### src/rtl/freq_meas_pkg.sv
// freq_meas_pkg: shared FSM type, digit limit and
// gate-length helpers for the freq_meter_bcd counter.
package freq_meas_pkg;

  typedef enum logic [2:0] {
    IDLE,
    ARM,
    GATE,
    LATCH,
    HOLD
  } state_e;

  localparam logic [3:0] BCD_MAX = 4'd9;

  function automatic int gate_cyc(
    input int clk_fre,
    input int gate_ms
  );
    return (clk_fre / 1000) * gate_ms;
  endfunction

  // Gate shortened by 10^rng, never below one cycle.
  function automatic int gate_div(
    input int cyc,
    input int rng
  );
    int d;
    d = cyc;
    for (int i = 0; i < rng; i++) d = d / 10;
    return (d < 1) ? 1 : d;
  endfunction

endpackage

### src/rtl/bcd_digit_cnt.sv
// bcd_digit_cnt: one decimal digit of the working
// count cascade with clear, carry-in and hold.
module bcd_digit_cnt
  import freq_meas_pkg::*;
(
  input  logic       clk,
  input  logic       rst_n,
  input  logic       clr,
  input  logic       inc,
  input  logic       sat,
  output logic [3:0] digit,
  output logic       carry_out
);

  logic [3:0] digit_d;
  logic [3:0] digit_q;

  always_comb begin
    digit_d = digit_q;
    if (clr) begin
      digit_d = 4'd0;
    end else if (inc && !sat) begin
      digit_d = (digit_q == BCD_MAX) ? 4'd0
                                     : digit_q + 4'd1;
    end
  end

  always_ff @(posedge clk or negedge rst_n) begin
    if (!rst_n) digit_q <= 4'd0;
    else        digit_q <= digit_d;
  end

  assign digit     = digit_q;
  assign carry_out = (digit_q == BCD_MAX);

endmodule

### src/rtl/freq_meter_bcd.sv
// freq_meter_bcd: gated BCD frequency counter with hold.
// Optional auto-ranging gate: define FREQ_AUTORANGE_EN.
module freq_meter_bcd
  import freq_meas_pkg::*;
#(
  parameter int CLK_FRE     = 12_000_000,
  parameter int DIGITS      = 4,
  parameter int GATE_MS     = 1000,
  parameter int HOLD_GATES  = 2,
  parameter int SYNC_STAGES = 2
) (
  input  logic                clk,
  input  logic                rst_n,
  input  logic                sig_in,
  input  logic                en,
  output logic [4*DIGITS-1:0] bcd_out,
  output logic                valid,
  output logic                ovf,
  output logic                busy,
  output logic [1:0]          range
);

  localparam int GATE_CYC = gate_cyc(CLK_FRE, GATE_MS);
  localparam int CW =
    (GATE_CYC > 1) ? $clog2(GATE_CYC) : 1;
  localparam int HW =
    (HOLD_GATES > 1) ? $clog2(HOLD_GATES) : 1;
  localparam logic [CW-1:0] LIM0 =
    CW'(gate_div(GATE_CYC, 0) - 1);
  localparam logic [CW-1:0] HOLD_LAST = CW'(GATE_CYC - 1);
  localparam logic [HW-1:0] HG_LAST =
    HW'((HOLD_GATES > 0) ? HOLD_GATES - 1 : 0);

  state_e state_q, state_d;

  logic [SYNC_STAGES-1:0] sync_q, sync_d;
  logic                   dly_q, dly_d;
  logic                   sig_rise;

  logic [CW-1:0] cnt_q, cnt_d;
  logic [CW-1:0] gate_last;
  logic [HW-1:0] hg_q, hg_d;
  logic          gate_end;
  logic          hold_end;

  logic [4*DIGITS-1:0] work;
  logic [DIGITS-1:0]   carry;
  logic                count_en;
  logic                sat;
  logic                wovf_q, wovf_d;

  logic [4*DIGITS-1:0] disp_q, disp_d;
  logic                ovf_q, ovf_d;
  logic                valid_q, valid_d;

  // Synchroniser plus one delay flop for rise detection.
  always_comb begin
    sync_d = {sync_q[SYNC_STAGES-2:0], sig_in};
    dly_d  = sync_q[SYNC_STAGES-1];
  end

  assign sig_rise = sync_q[SYNC_STAGES-1] & ~dly_q;

  assign gate_end = (state_q == GATE) &&
                    (cnt_q == gate_last);
  assign hold_end = (state_q == HOLD) &&
                    (cnt_q == HOLD_LAST) &&
                    (hg_q == HG_LAST);

  always_comb begin
    state_d = state_q;
    unique case (state_q)
      IDLE:    if (en) state_d = ARM;
      ARM:     state_d = GATE;
      GATE:    if (gate_end) state_d = LATCH;
      LATCH:   state_d = (HOLD_GATES == 0) ? ARM : HOLD;
      HOLD:    if (hold_end) state_d = ARM;
      default: state_d = IDLE;
    endcase
    if (!en) state_d = IDLE;
  end

  always_comb begin
    cnt_d = cnt_q;
    hg_d  = hg_q;
    unique case (state_q)
      GATE: begin
        cnt_d = gate_end ? '0 : cnt_q + 1'b1;
      end
      HOLD: begin
        if (cnt_q == HOLD_LAST) begin
          cnt_d = '0;
          hg_d  = hg_q + 1'b1;
        end else begin
          cnt_d = cnt_q + 1'b1;
        end
      end
      default: begin
        cnt_d = '0;
        hg_d  = '0;
      end
    endcase
  end

  assign count_en = (state_q == GATE) && sig_rise;
  assign sat      = count_en && (&carry);

  for (genvar k = 0; k < DIGITS; k++) begin : g_dig
    logic inc_k;
    if (k == 0) begin : g_lsd
      assign inc_k = count_en;
    end else begin : g_up
      assign inc_k = count_en & (&carry[k-1:0]);
    end
    bcd_digit_cnt u_dig (
      .clk       (clk),
      .rst_n     (rst_n),
      .clr       (state_q == ARM),
      .inc       (inc_k),
      .sat       (sat),
      .digit     (work[4*k +: 4]),
      .carry_out (carry[k])
    );
  end

  always_comb begin
    wovf_d = wovf_q;
    if (state_q == ARM) wovf_d = 1'b0;
    else if (sat)       wovf_d = 1'b1;
  end

  always_comb begin
    disp_d  = disp_q;
    ovf_d   = ovf_q;
    valid_d = 1'b0;
    if (state_q == LATCH) begin
      disp_d  = work;
      ovf_d   = wovf_q;
      valid_d = 1'b1;
    end
  end

  always_ff @(posedge clk or negedge rst_n) begin
    if (!rst_n) begin
      state_q <= IDLE;
      sync_q  <= '0;
      dly_q   <= 1'b0;
      cnt_q   <= '0;
      hg_q    <= '0;
      wovf_q  <= 1'b0;
      disp_q  <= '0;
      ovf_q   <= 1'b0;
      valid_q <= 1'b0;
    end else begin
      state_q <= state_d;
      sync_q  <= sync_d;
      dly_q   <= dly_d;
      cnt_q   <= cnt_d;
      hg_q    <= hg_d;
      wovf_q  <= wovf_d;
      disp_q  <= disp_d;
      ovf_q   <= ovf_d;
      valid_q <= valid_d;
    end
  end

`ifdef FREQ_AUTORANGE_EN
  localparam logic [CW-1:0] LIM1 =
    CW'(gate_div(GATE_CYC, 1) - 1);
  localparam logic [CW-1:0] LIM2 =
    CW'(gate_div(GATE_CYC, 2) - 1);
  localparam logic [CW-1:0] LIM3 =
    CW'(gate_div(GATE_CYC, 3) - 1);

  // mrange_q steers the running gate; range_q reports
  // the exponent that belongs to the latched result.
  logic [1:0] mrange_q, mrange_d;
  logic [1:0] range_q, range_d;

  always_comb begin
    gate_last = LIM0;
    unique case (mrange_q)
      2'd1:    gate_last = LIM1;
      2'd2:    gate_last = LIM2;
      2'd3:    gate_last = LIM3;
      default: gate_last = LIM0;
    endcase
  end

  always_comb begin
    mrange_d = mrange_q;
    range_d  = range_q;
    if (state_q == LATCH) begin
      range_d = mrange_q;
      if (wovf_q && mrange_q != 2'd3) begin
        mrange_d = mrange_q + 2'd1;
      end else if (work[4*DIGITS-1 -: 4] == 4'd0 &&
                   mrange_q != 2'd0) begin
        mrange_d = mrange_q - 2'd1;
      end
    end
  end

  always_ff @(posedge clk or negedge rst_n) begin
    if (!rst_n) begin
      mrange_q <= 2'd0;
      range_q  <= 2'd0;
    end else begin
      mrange_q <= mrange_d;
      range_q  <= range_d;
    end
  end

  assign range = range_q;
`else
  assign gate_last = LIM0;
  assign range     = 2'd0;
`endif

  always_comb begin
    busy = (state_q == ARM) || (state_q == GATE);
  end

  assign bcd_out = disp_q;
  assign ovf     = ovf_q;
  assign valid   = valid_q;

endmodule

### config.mk
export PLATFORM = asap7
export DESIGN_NAME = freq_meter_bcd
export DESIGN_NICKNAME = d
export VERILOG_FILES = /design/src/rtl/freq_meas_pkg.sv /design/src/rtl/bcd_digit_cnt.sv /design/src/rtl/freq_meter_bcd.sv
export SDC_FILE = /design/constraint.sdc
export NUM_CORES = 1
export LEC_CHECK = 0
export ABC_CLOCK_PERIOD_IN_PS = 628
export BUFFER_PORTS_ARGS = -buffer_cell BUFx2_ASAP7_75t_R
export CAP_MARGIN = 20
export CORE_ASPECT_RATIO = 1.1
export CORE_UTILIZATION = 45
export CORNER = BC
export DETAILED_ROUTE_END_ITERATION = 6
export HOLD_SLACK_MARGIN = 6.0
export PLACE_DENSITY = 0.62
export SYNTH_ARGS = -nofsm -noshare
export SYNTH_HDL_FRONTEND = slang
export SYNTH_HIERARCHICAL = 1
export SYNTH_MINIMUM_KEEP_SIZE = 0
export SYNTH_SLANG_ARGS = --single-unit
### constraint.sdc
# times in ps, capacitances in fF
create_clock -name clk -period 628 [get_ports clk]
set_clock_uncertainty 5 [all_clocks]
set_input_delay 94.2 -clock clk [delete_from_list [all_inputs] [get_ports clk]]
set_output_delay 94.2 -clock clk [all_outputs]
set_load 3 [all_outputs]
; ---- Word level (Yosys, flattened, before mapping)
; Cells that the tools add are included.
[classes]
mux = 24
eq_ne = 12
n_addsub = 6
bitwise = 6
n_reduce_logical = 22
[op_table]
columns = op, n
row1 = 2-to-1 mux 24 bit, 2
row2 = 2-to-1 mux 4 bit, 12
row3 = one-hot mux 24 bit (2 select lines), 1
row4 = adder 24 x 1 -> 24 bit (second input constant), 1
row5 = equality test 24 bit (second input constant), 1
row6 = adder 4 x 1 -> 4 bit (second input constant), 4
row7 = equality test 4 bit (second input constant), 4
row8 = one-hot mux 3 bit (5 select lines), 1
row9 = nonzero test 2 bit, 5
row10 = logical AND 1 bit, 9
row11 = 2-to-1 mux 3 bit, 3
row12 = equality test 3 x 2 -> 1 bit (second input constant), 2
row13 = != test 3 bit (second input constant), 2
row14 = AND reduction 2 bit, 3
row15 = bitwise AND 1 bit, 4
row16 = 2-to-1 mux 1 bit, 4
row17 = AND reduction 4 bit, 1
row18 = equality test 3 x 1 -> 1 bit (second input constant), 1
row19 = equality test 3 bit (second input constant), 1
row20 = zero test 3 bit, 1
row21 = AND reduction 3 bit, 1
row22 = != test 2 x 1 -> 1 bit (second input constant), 1
row23 = NOT 1 bit, 2
row24 = one-hot mux 1 bit (2 select lines), 1
row25 = 3 further kinds, 3
[totals]
regBits = 66
word_cells = 83

; ---- Logic depth before layout (Yosys ltp)
; Gate-level depths: netlist of the first run.
[logic_depth]
ltp_word = 8
ltp_mapped = 10
ltp_nobuf = 10

; ---- Cells and area by module
; Netlist of the first run, hierarchy kept.
[by_module_without_submodules]
columns = mod, n_inst, cells_per_inst, area_each_um2
row1 = freq_meter_bcd, 1, 227, 34.788
row2 = bcd_digit_cnt, 4, 30, 3.835

; ---- Worst setup path after synthesis of the first run
; No wires, ideal clock.
[synth_timing]
path_type = register to register
from = reg g_dig[0].u_dig.digit_q[2]
to = reg g_dig[0].u_dig.digit_q[0]
slack_ps = 367.3
n_path_buf = 0
period_less_slack_ps = 260.7
path_stages_with_launch = 11
t_arrival_ps = 241.0
cell_sequence = DFFASRHQNx1 INVx8 OR4x1 INVx1 AND4x1 AND3x1 AND2x2 INVx1 AND3x4 OR3x1 INVx1
[synth_via]
elab_chain_len = 6
word_cells_on_any_way = 9
[synth_rtl]
columns = item, line_no
row1 = "start, declared", bcd_digit_cnt.sv:16  ; logic [3:0] digit_q;
row2 = "start signal, assigned", bcd_digit_cnt.sv:30  ; else digit_q <= digit_d;
row3 = equality test 4 bit, bcd_digit_cnt.sv:34  ; assign carry_out = (digit_q == BCD_MAX);
row4 = net carry[0], freq_meter_bcd.sv:47  ; logic [DIGITS-1:0] carry;
row5 = AND reduction 4 bit, freq_meter_bcd.sv:106  ; assign sat = count_en && (&carry);
row6 = logical AND 1 bit, freq_meter_bcd.sv:106
row7 = net sat, freq_meter_bcd.sv:49  ; logic sat;
row8 = zero test 1 bit, bcd_digit_cnt.sv:22  ; end else if (inc && !sat) begin
row9 = logical AND 1 bit, bcd_digit_cnt.sv:22
row10 = nonzero test 2 bit (no line), --
; The timed path passes the listed nets, and every way through them passes these cells. The select of a mux whose other input is x is not followed.
; A chain may end at the register's enable or synchronous reset.

; ---- Final worst setup path of the first run
[layout_timing]
from = reg g_dig[0].u_dig.digit_q[2]
to = reg g_dig[0].u_dig.digit_q[3]
; Same word-level chain as after synthesis.

==> flow_summary.toml, run 1 <==
[outcome]
outcome = "finished, final reports clean"

[hold_path]
min_from = "sync_q[0]"
hold_depth = 1
hold_path_class = "reg -> reg"

[critical_path]
r2r_cells = 10
crit_family = "simple AND/OR/NAND/NOR gates"
worst_setup_path_end_kind = "flop"
r2r-start = "g_dig[0].u_dig/digit[2]"
crit_path_frequent_cell = "INVx1"
crit_arrival_ps = 306
crit_required_ps = 655
path_buf_inv = 3
slowest_delay_ps = 62
slowest_stage = "DFFASRHQNx1"
path_cells = "INVx8 -> OR4x1 -> INVx1 -> AND4x1 -> AND3x1 -> AND2x2 -> INVx1 -> AND3x4 -> AO21x1 -> AOI21x1"
critPathLaunchType = "flop"
worstPathMaxFanout = 12
cp-startpoint = "g_dig[0].u_dig/digit[2]"
worstSetupPathType = "reg -> reg"
worst-path-stages = 10

[placed_design]
io_buffers = 22
pre_cts_ws_ps = 352
dp_hpwl_um = 520
gp_congestion = 0.516

[floorplan]
row_count = 40
core_um2 = 108
die-height_um = 13.1
dieArea_um2 = 158
die_w_um = 12.1
ioPinCount = 25
start_util_pct = 46.5

[synth]
synth_cell_type_count = 37
seq_area_frac_synth_pct = 49.9
netlist_instances = 347
ys.warnings.count = 36
synth-xor-area-share_pct = 3.32
synth_area_leader_cell = "DFFASRHQNx1"
synth_top_area_share_pct = 49.9
synthesis.area_um2 = 50.1
synth_area_per_cell_um2 = 0.144
synthTopCellsByArea = "DFFASRHQNx1, NOR2x1, AND3x1"
yosys.area_share.simple_pct = 27.3
synthAdderAreaFrac_pct = 0
ys_ff_latch = 66
synth_comb_area_leader = "simple AND/OR/NAND/NOR gates"
synth_compound_area_share_pct = 10.4

[clock_network]
holdBufCountCts = 0
htree_levels = 3
clockRootBuffer = "BUFx4"
cts_tree = "done"
clockBufferDepth = 2
path_clk_slew_ps = 15
clock_latency_ps = 46
cts_resized = 0
cts_made_buffers = 9
cts.sinks = 66
cts_setup_buffers = 0

[pwr]
clockPowerShare_pct = 36.4
pwr-share-seq_pct = 39.2
p_int_uw = 184
peakVddDrop_uv = 1840
sw_frac_of_total_pct = 36.4
power.switching_uw = 105
p_comb_share_pct = 24.4
p_leak_nw = 26.8
power_density_nw_per_um2 = 5040

[sta]
period_share_pct = 44.4
worstMarginPinSlew_ps = 260
setup_tns_ps = 0
max_slew_margin_pct = 18.7
setup_slack_ps = 349
maxSlewViolCount = 0
setup_violations = 0
min_period_ps = 279
max_freq_mhz = 3590
finalHoldViolations = 0
rsz0062_at_grt = "no"

[global_route]
grt_pass1_wl_mm = 1.31
grt_max_degree = 67
grt-ovfl-total = 0
gr-usage-all-layers_pct = 6.36
grt_pass1_vias = 2907

[drt]
drc_errors = 0
postRouteAntennaNets = 0
dr.pass1.iters = 4
vias = 3066
drt_iter0_drc = 119
wl_um = 751
wl_per_cell_um = 1.46
post_drt_via_cell_ratio = 5.98

[layout]
seq_area_um2 = 25.0
drive_gt1_share_pct = 23.8
layout.nets = 436
fillers = 614
multi_input_area_um2 = 20.6
diodes = 0
final_cell_mix = "DFFASRHQNx1, TIEHIx1, INVx1"
area_growth_pct = 14.3

[run]
drv_cap = 0
[logic make-up after synthesis]
group / after synthesis
compound gates: 51
buf+inv: 72
xor+xnor: 10
simple gates: 142
flops: 66
other cells: 6
[flip-flops by register name, indices dropped and copies added (netlist names)]
signal,flops
bcd_out,16
state_q,3
dly_q,1
valid,1
hg_q,1
cnt_q,24
sync_q,2
g_dig.u_dig/digit,16
ovf,1
wovf_q,1
[final cells by class]
type                            count  area share (%)
Multi-Input combinational cell    203            35.9
Timing Repair Buffer               23            2.95
Sequential cell                    66            43.7
Tie cell                           68            5.19
Tap cell                           80            4.07
Clock buffer                       12            2.44
Inverter                           61            5.78
[Yosys cell counts]
master	instances
DFFASRHQNx1	66
INVx1	49
NOR2x1	27
AND3x1	25
AO21x1	22
NAND2x1	22
AND2x2	14
OA21x2	13
OR4x1	12
OR3x1	11
BUFx2	8
OAI21x1	6
OR3x2	6
AOI21x1	5
TIEHIx1	5
AND3x4	4
AND4x1	4
INVx2	4
INVx4	4
INVx8	4
OR2x2	4
OR5x1	4
XNOR2x1	4
XOR2x2	4
OA211x2	3
AND3x2	2
AND5x1	2
BUFx6f	2
OR3x4	2
XNOR2x2	2
AO31x2	1
AO32x1	1
BUFx3	1
NAND3x1	1
NOR3x1	1
OR2x4	1
TIELOx1	1
[worst register-to-register path, stage delays in order, from the launching register on]
cell	delay [ps]
DFFASRHQNx1	62
INVx8	9
OR4x1	29
INVx1	8
AND4x1	30
AND3x1	28
AND2x2	31
INVx1	12
AND3x4	23
AO21x1	18
AOI21x1	9
[power by group through the flow]
stage	Combinational [mW]	Sequential [mW]	Clock, mW
after floorplan	0.0594	0.115	0
after global placement	0.0709	0.116	0
after detailed placement	0.0709	0.116	0
after CTS	0.0713	0.113	0.107
after global routing	0.0748	0.114	0.112
final	0.0704	0.113	0.105
[per-stage QoR]
| step | instances | hold WS, ps | total power [mW] | cell area [µm²] | util [%] |
|---|---|---|---|---|---|
| floorplan | 409 | 25.8 | 0.174 | 52.8 | - |
| finish | 513 | 26.5 | 0.289 | 57.3 | 53.1 |
| CTS | 513 | 26.8 | 0.292 | 57.3 | 53.1 |
| global placement | 501 | 26.6 | 0.186 | 55.9 | 51.8 |
| detailed placement | 501 | 26.5 | 0.187 | 55.9 | 51.8 |
| global route | 513 | 28.9 | 0.301 | 57.3 | 53.1 |
[routing by layer]
metal	global-route usage (%)	wire length, µm
M2	14.4	322
M3	12.5	369
M4	1.60	36
M5	2.84	22
M6	0	0
M7	0	0
[final timing paths]
path / slack (ps) / endpoint
max in group asynchronous: 477 / bcd_out[13]
max reg2reg: 349 / g_dig[0].u_dig/digit[3]
min: 27 / sync_q[1]
min in group asynchronous: 70 / bcd_out[11]
min reg2reg: 27 / sync_q[1]
max: 349 / g_dig[0].u_dig/digit[3]
Note: power is estimated with default switching activity, not from simulation.
==> run 2: changes to the inputs <==
ABC_CLOCK_PERIOD_IN_PS = 230   (was 628)
PLACE_DENSITY = 0.65   (was 0.62)
clock period = 230 ps   (was 628 ps; I/O delays follow)
==> run 2 against run 1 <==
Compared with the run above: global-route usage rose by 0.41 points; fmax rose by 14%; the flow now finishes with violations (setup timing); power rose to 3.0 times the previous value; setup slack got worse by 360 ps.
==> flow_summary.toml, run 2 (synthesis gave the netlist of run 1 again) <==
[sta]
timing.hold.ws_ps = 9.96
setup_violations = 16
min_period_ps = 244
rsz0062_at_grt = "yes"
finalHoldViolations = 0
maxSlewViolCount = 0
setup_tns_ps = -173
max_slew_margin_pct = 72.1
max_freq_mhz = 4100
setup_slack_ps = -14.1
period_share_pct = 106
worstMarginPinSlew_ps = 89.2

[clock_network]
clockBufferDepth = 2
cts_tree = "done"
htree_levels = 3
cts.sinks = 66
clock_latency_ps = 46
path_clk_slew_ps = 15
cts_made_buffers = 9
clockRootBuffer = "BUFx4"

[pwr]
peakVddDrop_uv = 5660
clockPowerShare_pct = 37.9
p_int_uw = 563
pwr-share-seq_pct = 34.1
p_leak_nw = 33.5
sw_frac_of_total_pct = 34.9
power_density_nw_per_um2 = 13900
p_comb_share_pct = 28.0
power.switching_uw = 302

[drt]
wl_m4_um = 44
dr_wl_m3_um = 437
top_layer = "M5"
drt_iter0_drc = 82
dr.pass1.iters = 3
post_drt_via_cell_ratio = 5.81
postRouteAntennaNets = 0
vias = 3292
wl_um = 822
wl_per_cell_um = 1.45
drc_errors = 0
wl_m2_um = 312

[placed_design]
gp_congestion = 0.531
dp_hpwl_um = 603
pre_cts_ws_ps = -14.1
placed_cell_area_um2 = 59.7
io_buffers = 22

[floorplan]
core_um2 = 108
die_w_um = 12.1
dieArea_um2 = 158
ioPinCount = 25
row_count = 40
start_util_pct = 46.5
die-height_um = 13.1

[critical_path]
critPathLaunchType = "flop"
worst_setup_path_end_kind = "flop"
r2r_cells = 10
r2r-end = "g_dig[0].u_dig/digit[0]"
crit_path_end = "g_dig[0].u_dig/digit[0]"
r2r-start = "g_dig[0].u_dig/digit[2]"
worstSetupPathType = "reg -> reg"
crit_required_ps = 256
crit_arrival_ps = 271
worstPathMaxFanout = 6
r2r_slack_ps = -14
cp-startpoint = "g_dig[0].u_dig/digit[2]"

[layout]
drive_gt1_share_pct = 33.5
final_util_pct = 57.8
fin_area_um2 = 62.3
final_cell_mix = "DFFASRHQNx1, TIEHIx1, INVx1"
layout.nets = 486
area_growth_pct = 24.3
top_register = "cnt_q"
largest_register_ffs = 24
diodes = 0

[outcome]
violations = "setup timing"
outcome = "finished with violations"

[hold_path]
hold_path_class = "in -> reg"
hold_depth = 3

[global_route]
grt_pass1_vias = 3216
grt_max_degree = 30
grt-ovfl-total = 0
grt_pass1_wl_mm = 1.40
gr-usage-all-layers_pct = 6.77

[run]
drv_cap = 0
-- run 2: power by group through the flow --
stage	logic, mW	registers [mW]	clock network [mW]
final	0.243	0.295	0.328
after global routing	0.254	0.296	0.345
after CTS	0.244	0.295	0.331
after detailed placement	0.241	0.302	0
after global placement	0.240	0.302	0
after floorplan	0.162	0.313	0
-- run 2: how the worst min path moves through the flow --
| stage | slack (ps) | start | endpoint |
|---|---|---|---|
| after global placement | 26 | sync_q[0] | sync_q[1] |
| after floorplan | 13 | rst_n | bcd_out[0] |
| after CTS | 8 | en | state_q[1] |
| after detailed placement | 26 | sync_q[0] | sync_q[1] |
| after global routing | 8 | en | state_q[1] |
| final | 10 | en | state_q[1] |
-- run 2: area by class of cell --
cell class	instances	area [µm²]
clock buffer	15	1.72
timing repair buffer	72	5.93
tie	68	2.97
clock inverter	1	0.0729
sequential	66	25.0
multi-input combinational	204	20.9
tap	80	2.33
inverter	61	3.37
fill	628	45.6
-- run 2: timing repair --
action                                  4_1_cts  5_1_grt
resized for setup                             1        0
pin swaps                                     8        3
setup buffers                                 2        0
hold endpoints to repair                     23        0
hold buffers                                  7        0
gates cloned                                  1        0
endpoints found under the setup margin       16       16
-- run 2: through the flow --
| step | power (mW) | cells |
|---|---|---|
| after floorplan | 0.475 | 409 |
| after global placement | 0.542 | 541 |
| after detailed placement | 0.543 | 541 |
| after CTS | 0.871 | 567 |
| after global routing | 0.895 | 567 |
| final | 0.865 | 567 |
-- run 2: critical path, cell delays in order (launching register included) --
cell and delay (ps):
DFFASRHQNx1 59, INVx8 7, OR4x1 28, INVx1 8
AND4x2 27, AND3x4 24, AND2x4 18, INVx2 6
AND3x4 18, OR3x1 20, INVx1 6
-- run 2: per-layer routing --
layer / up-vias / global-route usage (%)
M1: 1321 / -
M6: 0 / 0
M7: - / 0
M3: 105 / 15.0
M4: 27 / 1.60
M2: 1839 / 13.6
M5: 0 / 2.84
